$ cat src/rtl/led_pattern_pkg.sv
// led_pattern_pkg: pattern codes, LFSR constants and PWM width shared by the LED pattern engine.
// Revision: 1.0
`default_nettype none
package led_pattern_pkg;
  localparam logic [2:0] PAT_KNIGHT  = 3'd0;
  localparam logic [2:0] PAT_PAIR    = 3'd1;
  localparam logic [2:0] PAT_EXPAND  = 3'd2;
  localparam logic [2:0] PAT_BLINK   = 3'd3;
  localparam logic [2:0] PAT_ALT     = 3'd4;
  localparam logic [2:0] PAT_MARQUEE = 3'd5;
  localparam logic [2:0] PAT_SPARKLE = 3'd6;
  localparam logic [2:0] PAT_OFF     = 3'd7;

  localparam logic [15:0] LFSR_SEED = 16'hACE1;
  // Taps 16,14,13,11 map to state bits 15,13,12,10.
  localparam logic [15:0] LFSR_TAPS = 16'hB400;

  localparam int PWM_W = 4;

  function automatic logic [15:0] lfsr_next(input logic [15:0] s);
    return {s[14:0], ^(s & LFSR_TAPS)};
  endfunction
endpackage
`default_nettype wire

$ cat src/rtl/led_tick_gen.sv
// led_tick_gen: clk-domain step-rate divider producing a registered one-cycle tick, with pause/single-step.
// Revision: 1.0
`default_nettype none
module led_tick_gen #(
  parameter int DIV_W    = 24,
  parameter int FAST_DIV = 62500,
  parameter int SLOW_DIV = 2500000
) (
  input  logic clk,
  input  logic rst,
  input  logic ena,
  input  logic speed_sel,
  input  logic pause,
  input  logic step,
  output logic tick
);
  logic [DIV_W-1:0] cnt;
  logic [DIV_W-1:0] term_m1;

  assign term_m1 = speed_sel ? DIV_W'(SLOW_DIV - 1) : DIV_W'(FAST_DIV - 1);

  // >= rather than == so a switch to the fast rate wraps at once instead of overrunning.
  always_ff @(posedge clk or posedge rst) begin
    if (rst) begin
      cnt  <= '0;
      tick <= 1'b0;
    end else begin
      tick <= 1'b0;
      if (ena) begin
        if (pause) begin
          if (step) tick <= 1'b1;
        end else if (cnt >= term_m1) begin
          cnt  <= '0;
          tick <= 1'b1;
        end else begin
          cnt <= cnt + 1'b1;
        end
      end
    end
  end
endmodule
`default_nettype wire

$ cat src/rtl/led_pattern_engine.sv
// led_pattern_engine: tick-stepped LED pattern generator (knight, pair, expand, blink, alternate, marquee, sparkle, off).
// Optional brightness PWM when LED_PATTERN_PWM_DIM_EN is defined. Revision: 1.0
`default_nettype none
module led_pattern_engine
  import led_pattern_pkg::*;
#(
  parameter int LED_W    = 8,
  parameter int DIV_W    = 24,
  parameter int FAST_DIV = 62500,
  parameter int SLOW_DIV = 2500000
) (
  input  logic             clk,
  input  logic             rst,
  input  logic             ena,
  input  logic [2:0]       pat_sel,
  input  logic             speed_sel,
  input  logic             pause,
  input  logic             step,
`ifdef LED_PATTERN_PWM_DIM_EN
  input  logic [3:0]       bright,
`endif
  output logic [LED_W-1:0] led_out,
  output logic [2:0]       pat_active
);
  localparam int H = LED_W / 2;

  logic             tick;
  logic [3:0]       pos;
  logic             dir;
  logic [LED_W-1:0] frame;
  logic [15:0]      lfsr;
  logic [4:0]       kn_nxt, pr_nxt;
  logic [3:0]       ex_nxt;

  led_tick_gen #(.DIV_W(DIV_W), .FAST_DIV(FAST_DIV), .SLOW_DIV(SLOW_DIV)) u_tick (
    .clk(clk), .rst(rst), .ena(ena), .speed_sel(speed_sel),
    .pause(pause), .step(step), .tick(tick)
  );

  // Returns {dir, pos}; endpoints are shown once per bounce.
  function automatic logic [4:0] bounce(input logic [3:0] p, input logic d, input logic [3:0] top);
    if (!d) return (p >= top) ? {1'b1, p - 4'd1} : {1'b0, p + 4'd1};
    else    return (p == 4'd0) ? {1'b0, 4'd1} : {1'b1, p - 4'd1};
  endfunction

  function automatic logic [LED_W-1:0] knight_frame(input logic [3:0] p);
    logic [LED_W-1:0] f;
    for (int i = 0; i < LED_W; i++) f[i] = (i == int'(p)) || (i == LED_W - 1 - int'(p));
    return f;
  endfunction

  function automatic logic [LED_W-1:0] pair_frame(input logic [3:0] p);
    return {{(LED_W-2){1'b0}}, 2'b11} << p;
  endfunction

  function automatic logic [LED_W-1:0] expand_frame(input logic [3:0] idx);
    logic [LED_W-1:0] f;
    int k;
    if (int'(idx) < H)              k = int'(idx) + 1;
    else if (int'(idx) < 2 * H - 1) k = 2 * H - 1 - int'(idx);
    else                            k = 0;
    for (int i = 0; i < LED_W; i++) f[i] = (i >= H - k) && (i < H + k);
    return f;
  endfunction

  function automatic logic [LED_W-1:0] first_frame(input logic [2:0] code);
    logic [LED_W-1:0] f;
    case (code)
      PAT_KNIGHT:  f = knight_frame(4'd0);
      PAT_PAIR:    f = pair_frame(4'd0);
      PAT_EXPAND:  f = expand_frame(4'd0);
      PAT_BLINK:   f = '1;
      PAT_ALT:     for (int i = 0; i < LED_W; i++) f[i] = (i % 2 == 1);
      PAT_MARQUEE: f = {{(LED_W-3){1'b0}}, 3'b111};
      PAT_SPARKLE: f = LFSR_SEED[LED_W-1:0];
      default:     f = '0;
    endcase
    return f;
  endfunction

  always_comb begin
    kn_nxt = bounce(pos, dir, 4'(H - 1));
    pr_nxt = bounce(pos, dir, 4'(LED_W - 2));
    ex_nxt = (int'(pos) >= 2 * H - 1) ? 4'd0 : pos + 4'd1;
  end

  // A pattern change outranks any pending bounce reversal.
  always_ff @(posedge clk or posedge rst) begin
    if (rst) begin
      frame      <= '0;
      pat_active <= PAT_OFF;
      pos        <= '0;
      dir        <= 1'b0;
      lfsr       <= LFSR_SEED;
    end else if (ena && tick) begin
      if (pat_sel != pat_active) begin
        pat_active <= pat_sel;
        pos        <= '0;
        dir        <= 1'b0;
        lfsr       <= lfsr_next(LFSR_SEED);
        frame      <= first_frame(pat_sel);
      end else begin
        case (pat_active)
          PAT_KNIGHT:  begin pos <= kn_nxt[3:0]; dir <= kn_nxt[4]; frame <= knight_frame(kn_nxt[3:0]); end
          PAT_PAIR:    begin pos <= pr_nxt[3:0]; dir <= pr_nxt[4]; frame <= pair_frame(pr_nxt[3:0]); end
          PAT_EXPAND:  begin pos <= ex_nxt; frame <= expand_frame(ex_nxt); end
          PAT_BLINK,
          PAT_ALT:     frame <= ~frame;
          PAT_MARQUEE: frame <= {frame[LED_W-2:0], frame[LED_W-1]};
          PAT_SPARKLE: begin frame <= lfsr[LED_W-1:0]; lfsr <= lfsr_next(lfsr); end
          default:     frame <= '0;
        endcase
      end
    end
  end

`ifdef LED_PATTERN_PWM_DIM_EN
  logic [PWM_W-1:0] pwm_cnt;
  logic             pwm_on;

  always_ff @(posedge clk or posedge rst) begin
    if (rst) pwm_cnt <= '0;
    else     pwm_cnt <= pwm_cnt + 1'b1;
  end

  assign pwm_on  = (pwm_cnt < bright) || (bright == 4'hF);
  assign led_out = frame & {LED_W{pwm_on}};
`else
  assign led_out = frame;
`endif
endmodule
`default_nettype wire

$ cat config.mk
export PLATFORM = asap7
export DESIGN_NAME = led_pattern_engine
export DESIGN_NICKNAME = d
export VERILOG_FILES = /design/src/rtl/led_pattern_pkg.sv /design/src/rtl/led_tick_gen.sv /design/src/rtl/led_pattern_engine.sv
export SDC_FILE = /design/constraint.sdc
export NUM_CORES = 1
export LEC_CHECK = 0
export BUFFER_PORTS_ARGS = -buffer_cell BUFx4_ASAP7_75t_R
export CELL_PAD_IN_SITES_DETAIL_PLACEMENT = 1
export CELL_PAD_IN_SITES_GLOBAL_PLACEMENT = 2
export CORE_MARGIN = 2
export CORE_UTILIZATION = 40
export CORNER = TC
export CTS_CLUSTER_SIZE = 20
export DETAILED_ROUTE_END_ITERATION = 8
export PLACE_DENSITY = 0.86
export SYNTH_ARGS = -nofsm -noshare
export SYNTH_HDL_FRONTEND = slang
export SYNTH_SLANG_ARGS = --single-unit
$ cat constraint.sdc
# times in ps, capacitances in fF
create_clock -name clk -period 615 [get_ports clk]
set_input_delay 123 -clock clk [delete_from_list [all_inputs] [get_ports clk]]
set_output_delay 123 -clock clk [all_outputs]
set_load 2 [all_outputs]
Word-level counts from Yosys, hierarchy flattened:

Cells that the tools add are included.

* flip-flop bits (word level): 57
* bits in latches: 0
* bits in writable memories: 0
* bits in read-only memories: 0
* input port bits: 9
* memories kept: 0

* add/subtract/negate cells: 8
* multiply operators: 0
* divide/modulo/power cells: 0
* magnitude comparators: 22
* equality and inequality tests: 27
* shifts and indexed selects: 1
* muxes and demuxes: 26
* bitwise operators: 2
* reductions and logical operators: 32

Operators by type and width (number)
* two-way mux 32 bit: 5
* >= comparator 4 x 32 -> 1 bit, first input constant: 4
* less-than comparator 4 x 32 -> 1 bit, first input constant: 4
* >= comparator 3 x 32 -> 1 bit, first input constant: 2
* less-than comparator 3 x 32 -> 1 bit, first input constant: 2
* one-hot mux 8 bit (7 select lines): 1
* one-hot mux 8 bit (6 select lines): 1
* adder 4 x 32 -> 32 bit, first input constant: 1
* >= comparator 1 x 32 -> 1 bit, first input constant: 1
* >= comparator 2 x 32 -> 1 bit, first input constant: 1
* zero test 32 bit: 1
* less-than comparator 1 x 32 -> 1 bit, first input constant: 1
* less-than comparator 2 x 32 -> 1 bit, first input constant: 1
* two-way mux 16 bit: 2
* subtractor 4 x 32 -> 32 bit, first input constant: 1
* two-way mux 5 bit: 5
* adder 24 x 1 -> 24 bit, second input constant: 1
* >= comparator 24 bit: 1
* two-way mux 24 bit: 1
* two-way mux 22 bit: 1
* == test 4 x 5 -> 1 bit, first input constant: 4
* == test 3 bit, second input constant: 6
* == test 4 bit, first input constant: 4
* parity 16 bit: 1
* 31 further kinds: 66

Depth between registers and ports, before layout:

Gate-level depths: netlist of the first run.

* word-level depth: 13
* mapped depth: 8

Modules after synthesis:

Synthesis of the first run repeated with hierarchy kept, for this count alone.

* cells, all modules: 430
* area, all modules: 58.830 um^2

By module, submodules not included
* led_pattern_engine: instances 1, cells an instance 296, area each 39.526 um^2
* led_tick_gen: instances 1, cells an instance 134, area each 19.304 um^2

Worst setup path before layout of the first run:

OpenSTA, ideal clock, no wires.

* kind: input to register
* from: input ena
* to: register u_tick.cnt[20]
* setup time: 18.5 ps
* arrival: 372.4 ps
* required time: 596.5 ps
* slack: 224.1 ps
* stages on the path: 7
* buffers on the path: 1
* cells stage by stage: INVx1 > OR5x1 > OR4x1 > BUFx6f > OR4x1 > XOR2x2 > AND2x4

* cells in the longest elaborated chain, start to end: 1

RTL lines
* start, declared: RTL line led_pattern_engine.sv:14 `input logic ena,`
* AND reduction 2 bit (no source line)
* end signal, assigned: RTL line led_tick_gen.sv:36 `cnt <= cnt + 1'b1;`
* end, declared: RTL line led_tick_gen.sv:17 `logic [DIV_W-1:0] cnt;`

No other way between the ends.
A chain may end at the register's enable or synchronous reset.

Worst setup path after layout of the first run:

* from: input speed_sel
* to: register u_tick.cnt[17]

* cells in the longest elaborated chain, start to end: 3

RTL lines
* start, declared: RTL line led_pattern_engine.sv:16 `input logic speed_sel,`
* two-way mux 22 bit: RTL line led_tick_gen.sv:20 `assign term_m1 = speed_sel ? DIV_W'(SLOW_DIV - 1) : DIV_W'(FAST_DIV - 1);`
* >= comparator 24 bit: RTL line led_tick_gen.sv:32 `end else if (cnt >= term_m1) begin`
* two-way mux 24 bit: RTL line led_tick_gen.sv:32

No other way between the ends.

==> run summary, run 1 <==
Status = complete, no violations
Die Area = 247.5 sq um
Pre-CTS setup slack = 151.1 ps
Initial DRC count = 138
Power Density = 6981 nW/um^2
Input/output buffers = 19
Leakage power = 42.39 nW
Fraction of layout cells with a size suffix above 1 = 0.2358
Post-synthesis sequential area ratio = 0.3786
PnR worst setup slack = 217.1 ps
Root buf cell = BUFx4
Non-filler cells, final = 542
Via density per instance = 7.426
Setup repair after global routing missed its margin = false
Synthesis Warnings = 1
Final Wtd Congestion = 0.5350
Die height = 15.73 um
Max Clock Freq = 2513 MHz
Worst EP required = 671 ps
Fillcell total = 860
CTS hold repair buffers = 0
First-pass GRT wire length = 1884 um
Tcrit/Tclk final = 0.6470
DR pass1 iterations = 3
CP max-delay cell = OA211x2
CP max stage delay = 76 ps
Setup violators final = 0
Netlist cell types = 32
Synth area leaders = DFFASRHQNx1, NAND2x1, OAI22x1
Hold WS = 58.16 ps
Final Cell Area = 60.99 sq um
Core ar. = 132.3 sq um
Min-Delay Path Class = reg -> reg
Row cnt = 42
CTS max path bufs = 2
GR Layer Usage M2 = 0.1329
PostCTS Resize Cnt = 0
Layer with the highest usage = M2
Largest family of logic cells by synthesized area = compound AO/OA/AOI/OAI gates
Total GRT Usage = 0.05850
Placed cells = 534
CP Capture Type = flip-flop
Largest net degree at the start of global routing = 39
Maximum vdd drop = 0.001682 V
XOR/XNOR Fraction of Synth Area = 0.04951
Mapped Avg Cell Area = 0.1373 sq um
GR Overflow Total = 0
Leading area contributor after synthesis = DFFASRHQNx1
DP HPWL = 865.7 um
Max Cap Viol = 0
CTS clk-pin slew, worst paths = 33 ps
CP most frequent cell = OR4x1
Hold Vio Cnt, Final = 0
Syn Std Cell Area = 55.07 sq um
Clk sink count = 55
DRC violation count after routing = 0
Vias in the first global route = 3728
Slew Limit Headroom = 0.4466
PnR Total Power = 0.4258 mW
Area Growth Syn to Fin = 10.75%
Later-pin clock latency in the skew report = 62 ps
Routed Antenna Nets = 0
Total number of vias = 4025
Fin nets = 466
H-tree Lvls = 2
Post-Synthesis Cells = 401
Postcts setup bufs = 0
Compound-gate portion of the synthesized area = 0.2603
Post-route core utilization = 0.4611
Setup TNS = 0 ps
Crit start category = input port
Simple-gate share of the synthesized area = 0.2515
Layout Skew = 4.833 ps
M4 Resource Use GR = 0.01768
Inserted Clock Buffers = 5
CTS tree = done
GR M3 Demand/Resource = 0.1210
Register bit total from synthesis = 55
Initial core utilization = 0.4163
CP Cell Sequence = BUFx4 > OR4x1 > OA21x2 > OR5x1 > OR4x1 > AO21x1 > OA211x2
Adder-cell area share of the yosys netlist = 0
Period minus WS final = 397.9 ps
Crit Path Max Fanout = 23
Worst setup path category = in -> reg
Synth top area share = 0.3786
Fraction of registers with async set/reset = 1.000
DR WL/cell = 2.175 um
Post-DP Area = 60.01 sq um
Post-synth top flop = DFFASRHQNx1
Final Slew Violations = 0
IO Count = 20
Worst slew pin tran = 177.1 ps
N_diodes = 0
Post-Route WL = 1179 um
WP data arrival = 454 ps
Die extent in x = 15.73 um
routing by layer:
metal | vias to the layer above | wire (um)
M1 | 1497 | -
M2 | 2359 | 475
M3 | 153 | 604
M4 | 16 | 80
M5 | 0 | 19
M6 | 0 | 0
M7 | - | 0
cell type report:
cell class	count	area, sq um	share of cell area
flip-flops and latches	55	20.85	0.3419
repair buffers	20	2.027	0.03323
clock inverters	2	0.3937	0.006455
well taps	84	2.449	0.04016
clock buffers	6	0.5832	0.009563
tie cells	55	2.406	0.03945
inverters	31	1.371	0.02247
multi-input cells	289	30.91	0.5068
worst paths after layout:
path	from	endpoint	slack, ps	cells after the start
setup / recovery	speed_sel	u_tick.cnt[17]$_DFFE_PP0P_	217	7
setup reg to reg	u_tick.cnt[14]$_DFFE_PP0P_	u_tick.cnt[17]$_DFFE_PP0P_	217	6
hold reg to reg	lfsr[14]$_DFFE_PP0P_	lfsr[15]$_DFFE_PP1P_	58	1
min in group asynchronous	rst	u_tick.cnt[13]$_DFFE_PP0P_	102	2
hold / removal	lfsr[14]$_DFFE_PP0P_	lfsr[15]$_DFFE_PP1P_	58	1
max in group asynchronous	rst	lfsr[11]$_DFFE_PP1P_	387	3
state kept, by name (all words and copies together) (netlist names):
name / count
pat_active: 3
u_tick.tick: 1
lfsr: 16
led_out: 8
dir: 1
pos: 4
u_tick.cnt: 22
synthesized netlist by cell type (3+ instances only):
cell type    number
OAI22x1          20
XOR2x2            9
AO221x1           6
OR2x2            10
AOI211x1          4
AND3x1           22
DFFASRHQNx1      55
AND5x1            4
AO21x1           25
OAI21x1          13
XNOR2x2           8
OA211x2          13
OR4x1            10
OA21x2           19
AND2x2           19
BUFx2            23
AND4x1            5
OR5x1             3
NOR2x1            7
AOI21x1           6
NAND2x1          39
AOI22x1           5
OR3x1            31
INVx1            31
AO32x1            5
cells by family (layout without fill, tap and decap cells):
group                  Yosys count  in the layout
flip-flops                      55             55
XOR/XNOR                        17             17
buffers and inverters           56             59
AND/OR/NAND/NOR                152            152
AO/OA/AOI/OAI                  120            120
other                            1             55
placed cells by master, fill, tap and decap left out, drive strengths merged, types with 8 or more instances in the layout:
cell type / instances
OA21: 19
AND3: 22
OA211: 13
OAI22: 20
AND2: 20
OR4: 10
OR3: 31
DFFASRHQN: 55
NAND2: 39
TIEHI: 55
AO21: 25
OR2: 10
XNOR2: 8
OAI21: 13
XOR2: 9
BUF: 26
INV: 32
critical path, delay by kind of cell:
family                 cells  cell delay (ps)
AND/OR/NAND/NOR            3              129
AO/OA/AOI/OAI              3              169
buffers and inverters      1               29
power by group:
| part | internal [mW] | switching, mW | leakage [nW] |
|---|---|---|---|
| registers | 0.124 | 0.0498 | 9.00 |
| logic | 0.100 | 0.0977 | 32.5 |
| clock network | 0.0184 | 0.0359 | 0.884 |
(Power assumes the default switching activity.)
==> run 2: changes to the inputs <==
ABC_AREA = 1   (was not set)
CORE_UTILIZATION = 37   (was 40)
clock period = 320 ps   (was 615 ps; I/O delays follow)
==> run summary, run 2 <==
Clk sink count = 55
Initial core utilization = 0.3832
Die extent in x = 17.08 um
Non-filler cells, final = 700
H-tree Lvls = 2
DP HPWL = 1132 um
Leading area contributor after synthesis = DFFASRHQNx1
Switching Power = 0.5120 mW
Min-Delay Path Class = in -> reg
DR WL/cell = 1.970 um
PostCTS Resize Cnt = 0
Maximum vdd drop = 0.004086 V
Initial DRC count = 107
Status = complete, no violations
IO Count = 20
Vias in the first global route = 4428
Fin nets = 614
Crit start category = flip-flop
Pre-CTS setup slack = 1.097 ps
Final Wtd Congestion = 0.5848
PnR worst setup slack = 15.84 ps
Area taken by flip-flops and latches = 20.85 sq um
Fraction of registers with async set/reset = 1.000
Layer with the highest usage = M2
Fraction of layout cells with a size suffix above 1 = 0.2376
Synth area leaders = DFFASRHQNx1, NAND2x1, NOR2x1
Largest Register = u_tick.cnt
Seq pwr share = 0.281
Clk pwr share = 0.104
CTS clk-pin slew, worst paths = 32 ps
Max reg flops = 22
Post-Synthesis Cells = 508
Post-synthesis sequential area ratio = 0.3295
Fillcell total = 1109
Core ar. = 165.1 sq um
Worst slew pin tran = 131.8 ps
Hold WS = 30.93 ps
WP data arrival = 354 ps
Max Cap Viol = 0
GR M3 Demand/Resource = 0.1210
Critical path origin = u_tick.cnt[16]$_DFFE_PP0P_
GR Layer Usage M2 = 0.1404
Routed Antenna Nets = 0
Area Growth Syn to Fin = 14.93%
N_diodes = 0
Synth top area share = 0.3295
Inserted Clock Buffers = 5
Leakage power = 52.52 nW
Hold Vio Cnt, Final = 0
Die height = 17.08 um
Row cnt = 47
Root buf cell = BUFx4
Placed cells = 691
Register bit total from synthesis = 55
Setup repair after global routing missed its margin = false
Period minus WS final = 304.2 ps
Hold_sp = pat_sel[2]
Total GRT Usage = 0.05925
PnR Total Power = 1.091 mW
Power Density = 15000 nW/um^2
Logic pwr share = 0.614
P_int = 0.5792 mW
Later-pin clock latency in the skew report = 63 ps
CTS hold repair buffers = 0
Count leader, synth = INVx1
M4 Resource Use GR = 0.01375
Total number of vias = 4519
Most frequent cells in the layout = INVx1, NAND2x1, NOR2x1, DFFASRHQNx1, TIEHIx1
DRC violation count after routing = 0
CP Capture Type = flip-flop
Mapped Avg Cell Area = 0.1246 sq um
Worst r2r src = u_tick.cnt[16]$_DFFE_PP0P_
Netlist cell types = 35
Tcrit/Tclk final = 0.9505
Via density per instance = 6.456
Area of the multi-input gates = 36.93 sq um
Crit Path Max Fanout = 12
Setup violators final = 0
CTS tree = done
Synth cell count leaders = INVx1, NAND2x1, DFFASRHQNx1, NOR2x1, OAI21x1
Input/output buffers = 19
Largest net degree at the start of global routing = 25
Post-synth top flop = DFFASRHQNx1
CTS max path bufs = 2
Max Clock Freq = 3288 MHz
Sw Share = 0.4692
Postcts setup bufs = 0
Synthesis Warnings = 1
Commonest non-fill, non-tap cell in the layout = INVx1
DR pass1 iterations = 4
Setup TNS = 0 ps
Layout Skew = 5.535 ps
Final Slew Violations = 0
Slew Limit Headroom = 0.5880
First-pass GRT wire length = 2212 um
Syn Std Cell Area = 63.28 sq um
GR Overflow Total = 0
Post-Route WL = 1379 um
Worst setup path category = reg -> reg
Worst EP required = 369 ps
Die Area = 291.6 sq um
==> run 2: cells by family after synthesis <==
group	count (synthesis)	synth area share
fa+ha+maj	1	0.002074
buf+inv	106	0.08618
flops	55	0.3295
xor+xnor	23	0.05829
other cells	1	0.0006912
simple gates	196	0.3014
compound gates	126	0.2219
==> run 2: power groups by stage <==
stage	clock (mW)	sequential [mW]	combinational, mW
floorplan	0	0.298	0.565
global placement	0	0.313	0.665
detailed placement	0	0.314	0.673
CTS	0.116	0.308	0.675
global route	0.122	0.312	0.707
finish	0.114	0.307	0.670
==> run 2: final timing paths <==
path / end / slack [ps] / depth (start not counted)
worst max-delay path: u_tick.tick$_DFF_PP0_ / 16 / 10
worst min-delay path: pat_active[2]$_DFFE_PP1P_ / 31 / 2
max in group asynchronous: u_tick.cnt[11]$_DFFE_PP0P_ / 188 / 3
worst max register to register: u_tick.tick$_DFF_PP0_ / 16 / 10
worst min register to register: lfsr[11]$_DFFE_PP1P_ / 58 / 1
min in group asynchronous: led_out[3]$_DFFE_PP0P_ / 31 / 2
==> run 2: routing by layer <==
metal / wire, um / up-vias
M4: 68 / 21
M7: 0 / -
M2: 602 / 2583
M5: 19 / 0
M6: 0 / 0
M1: - / 1771
M3: 688 / 144
==> run 2: cell type report <==
class,count,share of cell area
tap,94,0.03769
clock buffer,6,0.009423
multi-input combinational,346,0.5078
tie,55,0.03308
sequential,55,0.2867
clock inverter,2,0.002606
inverter,90,0.05553
timing repair buffer,52,0.06716
==> run 2: critical path, stage by stage (launching register included) <==
cell and delay (ps):
DFFASRHQNx1 76, INVx1 29, AO21x1 32, INVx1 11, AND3x1 30, INVx1 12
OAI21x1 20, OAI21x1 16, BUFx6f 26, INVx3 17, AO21x1 18
==> run 2: metrics by stage <==
step	instance area (sq um)	utilization
after detailed placement	71.76	0.4345
after global placement	71.76	0.4345
after floorplan	65.64	-
after CTS	72.64	0.4398
final	72.73	0.4404
after global routing	72.73	0.4404
==> run 3: changes to the inputs <==
CORE_UTILIZATION = 24   (was 37)
PLACE_DENSITY = 0.63   (was 0.86)
==> run summary, run 3 (synthesis gave the netlist of run 2 again) <==
CTS tree = done
CTS clk-pin slew, worst paths = 32 ps
GR M3 Demand/Resource = 0.08416
Seq pwr share = 0.278
Final Slew Violations = 0
WP data arrival = 356 ps
Area Growth Syn to Fin = 16.75%
Logic pwr share = 0.621
Final Wtd Congestion = 0.5566
Input/output buffers = 19
Worst setup path category = reg -> reg
Layer with the highest usage = M2
Min-Delay Path Class = in -> async
Vias in the first global route = 4331
Hold Vio Cnt, Final = 0
Max Clock Freq = 3205 MHz
Worst EP required = 364 ps
M4 wire length = 66 um
CTS max path bufs = 2
Status = complete, no violations
Most frequent cells in the layout = INVx1, NAND2x1, NOR2x1, DFFASRHQNx1, TIEHIx1
Routed Antenna Nets = 0
Power Density = 14970 nW/um^2
DR WL/cell = 2.032 um
Tcrit/Tclk final = 0.9750
P_int = 0.5887 mW
Largest net degree at the start of global routing = 35
Via density per instance = 6.191
Inserted Clock Buffers = 5
Clk pwr share = 0.102
Clk sink count = 55
Row cnt = 59
Non-filler cells, final = 728
DR pass1 iterations = 4
Die extent in x = 20.24 um
Total number of vias = 4507
Max Cap Viol = 0
Slew Limit Headroom = 0.7346
N_diodes = 0
Total GRT Usage = 0.04348
Sw Share = 0.4678
Post-Route WL = 1479 um
Setup violators final = 0
Setup repair after global routing missed its margin = false
Die Area = 409.5 sq um
First-pass GRT wire length = 2299 um
GR Overflow Total = 0
CP Capture Type = flip-flop
Fin nets = 618
DRC violation count after routing = 0
M4 Resource Use GR = 0.01153
H-tree Lvls = 2
Switching Power = 0.5175 mW
GR Layer Usage M2 = 0.1071
Initial core utilization = 0.2460
Max reg flops = 22
Layout Skew = 5.571 ps
M3 wire length = 698 um
Period minus WS final = 312.0 ps
Crit Path Max Fanout = 5
Wire length on M2 = 692 um
Core ar. = 257.2 sq um
Leakage power = 53.07 nW
Die height = 20.24 um
Commonest non-fill, non-tap cell in the layout = INVx1
DP HPWL = 1195 um
IO Count = 20
Worst slew pin tran = 84.92 ps
Crit start category = flip-flop
Placed cells = 715
Later-pin clock latency in the skew report = 63 ps
PostCTS Resize Cnt = 0
Initial DRC count = 92
Fraction of layout cells with a size suffix above 1 = 0.2426
Maximum vdd drop = 0.003521 V
Hold WS = 15.75 ps
Root buf cell = BUFx4
Largest Register = u_tick.cnt
[run 3: repair_timing]
| item | 4_1_cts | 5_1_grt |
|---|---|---|
| hold endpoints to repair | 0 | 0 |
| setup buffers | 0 | 5 |
| setup endpoints to repair | 0 | 9 |
| hold buffers | 0 | 0 |
[run 3: through the flow]
stage / setup slack (ps) / power [mW] / setup TNS (ps) / util / area, sq um
after floorplan: 20.86 / 0.8633 / 0 / - / 65.64
after global placement: 2.944 / 0.9871 / 0 / 0.2820 / 72.52
after detailed placement: -4.249 / 0.9902 / -4.863 / 0.2820 / 72.52
after CTS: 7.998 / 1.106 / 0 / 0.2853 / 73.38
after global routing: 1.380 / 1.158 / 0 / 0.2872 / 73.88
final: 7.985 / 1.106 / 0 / 0.2872 / 73.88
[run 3: layer usage]
layer	vias to the layer above	share of wire
M7	-	0
M6	0	0
M5	0	0.014
M4	17	0.045
M3	108	0.47
M2	2603	0.47
M1	1779	-
[run 3: path summary, 6_finish.rpt]
check / cells after the start / slack (ps) / end / from
hold reg to reg: 1 / 56 / lfsr[11]$_DFFE_PP1P_ / lfsr[11]$_DFFE_PP1P_
hold / removal: 2 / 16 / lfsr[12]$_DFFE_PP0P_ / rst
setup reg to reg: 9 / 8 / led_out[4]$_DFFE_PP0P_ / pos[1]$_DFFE_PP0P_
min in group clk: 2 / 32 / pat_active[1]$_DFFE_PP1P_ / pat_sel[1]
max in group asynchronous: 3 / 203 / pat_active[1]$_DFFE_PP1P_ / rst
setup / recovery: 9 / 8 / led_out[4]$_DFFE_PP0P_ / pos[1]$_DFFE_PP0P_
[run 3: layout make-up]
cell class	instances	area [sq um]
inverter	90	4.039
tap	118	3.441
clock buffer	7	0.7582
multi-input combinational	346	36.93
fill	1401	183.3
sequential	55	20.85
tie	55	2.406
timing repair buffer	56	5.351
clock inverter	1	0.1021
[run 3: power by group through the flow]
stage               Combinational, mW  Clock [mW]  Sequential, mW
finish                          0.687       0.112           0.307
global route                    0.723       0.123           0.312
CTS                             0.672       0.119           0.314
detailed placement              0.670           0           0.320
global placement                0.668           0           0.320
floorplan                       0.565           0           0.298
[run 3: worst max-delay path, cell delays in order, from the launching register on]
cell and delay (ps):
DFFASRHQNx1 88, NAND2x1 44, NOR2x1 33, OAI21x1 26
NAND2x1 25, INVx1 24, NAND2x1 13, AOI21x1 15
OAI21x1 13, NAND2x1 11
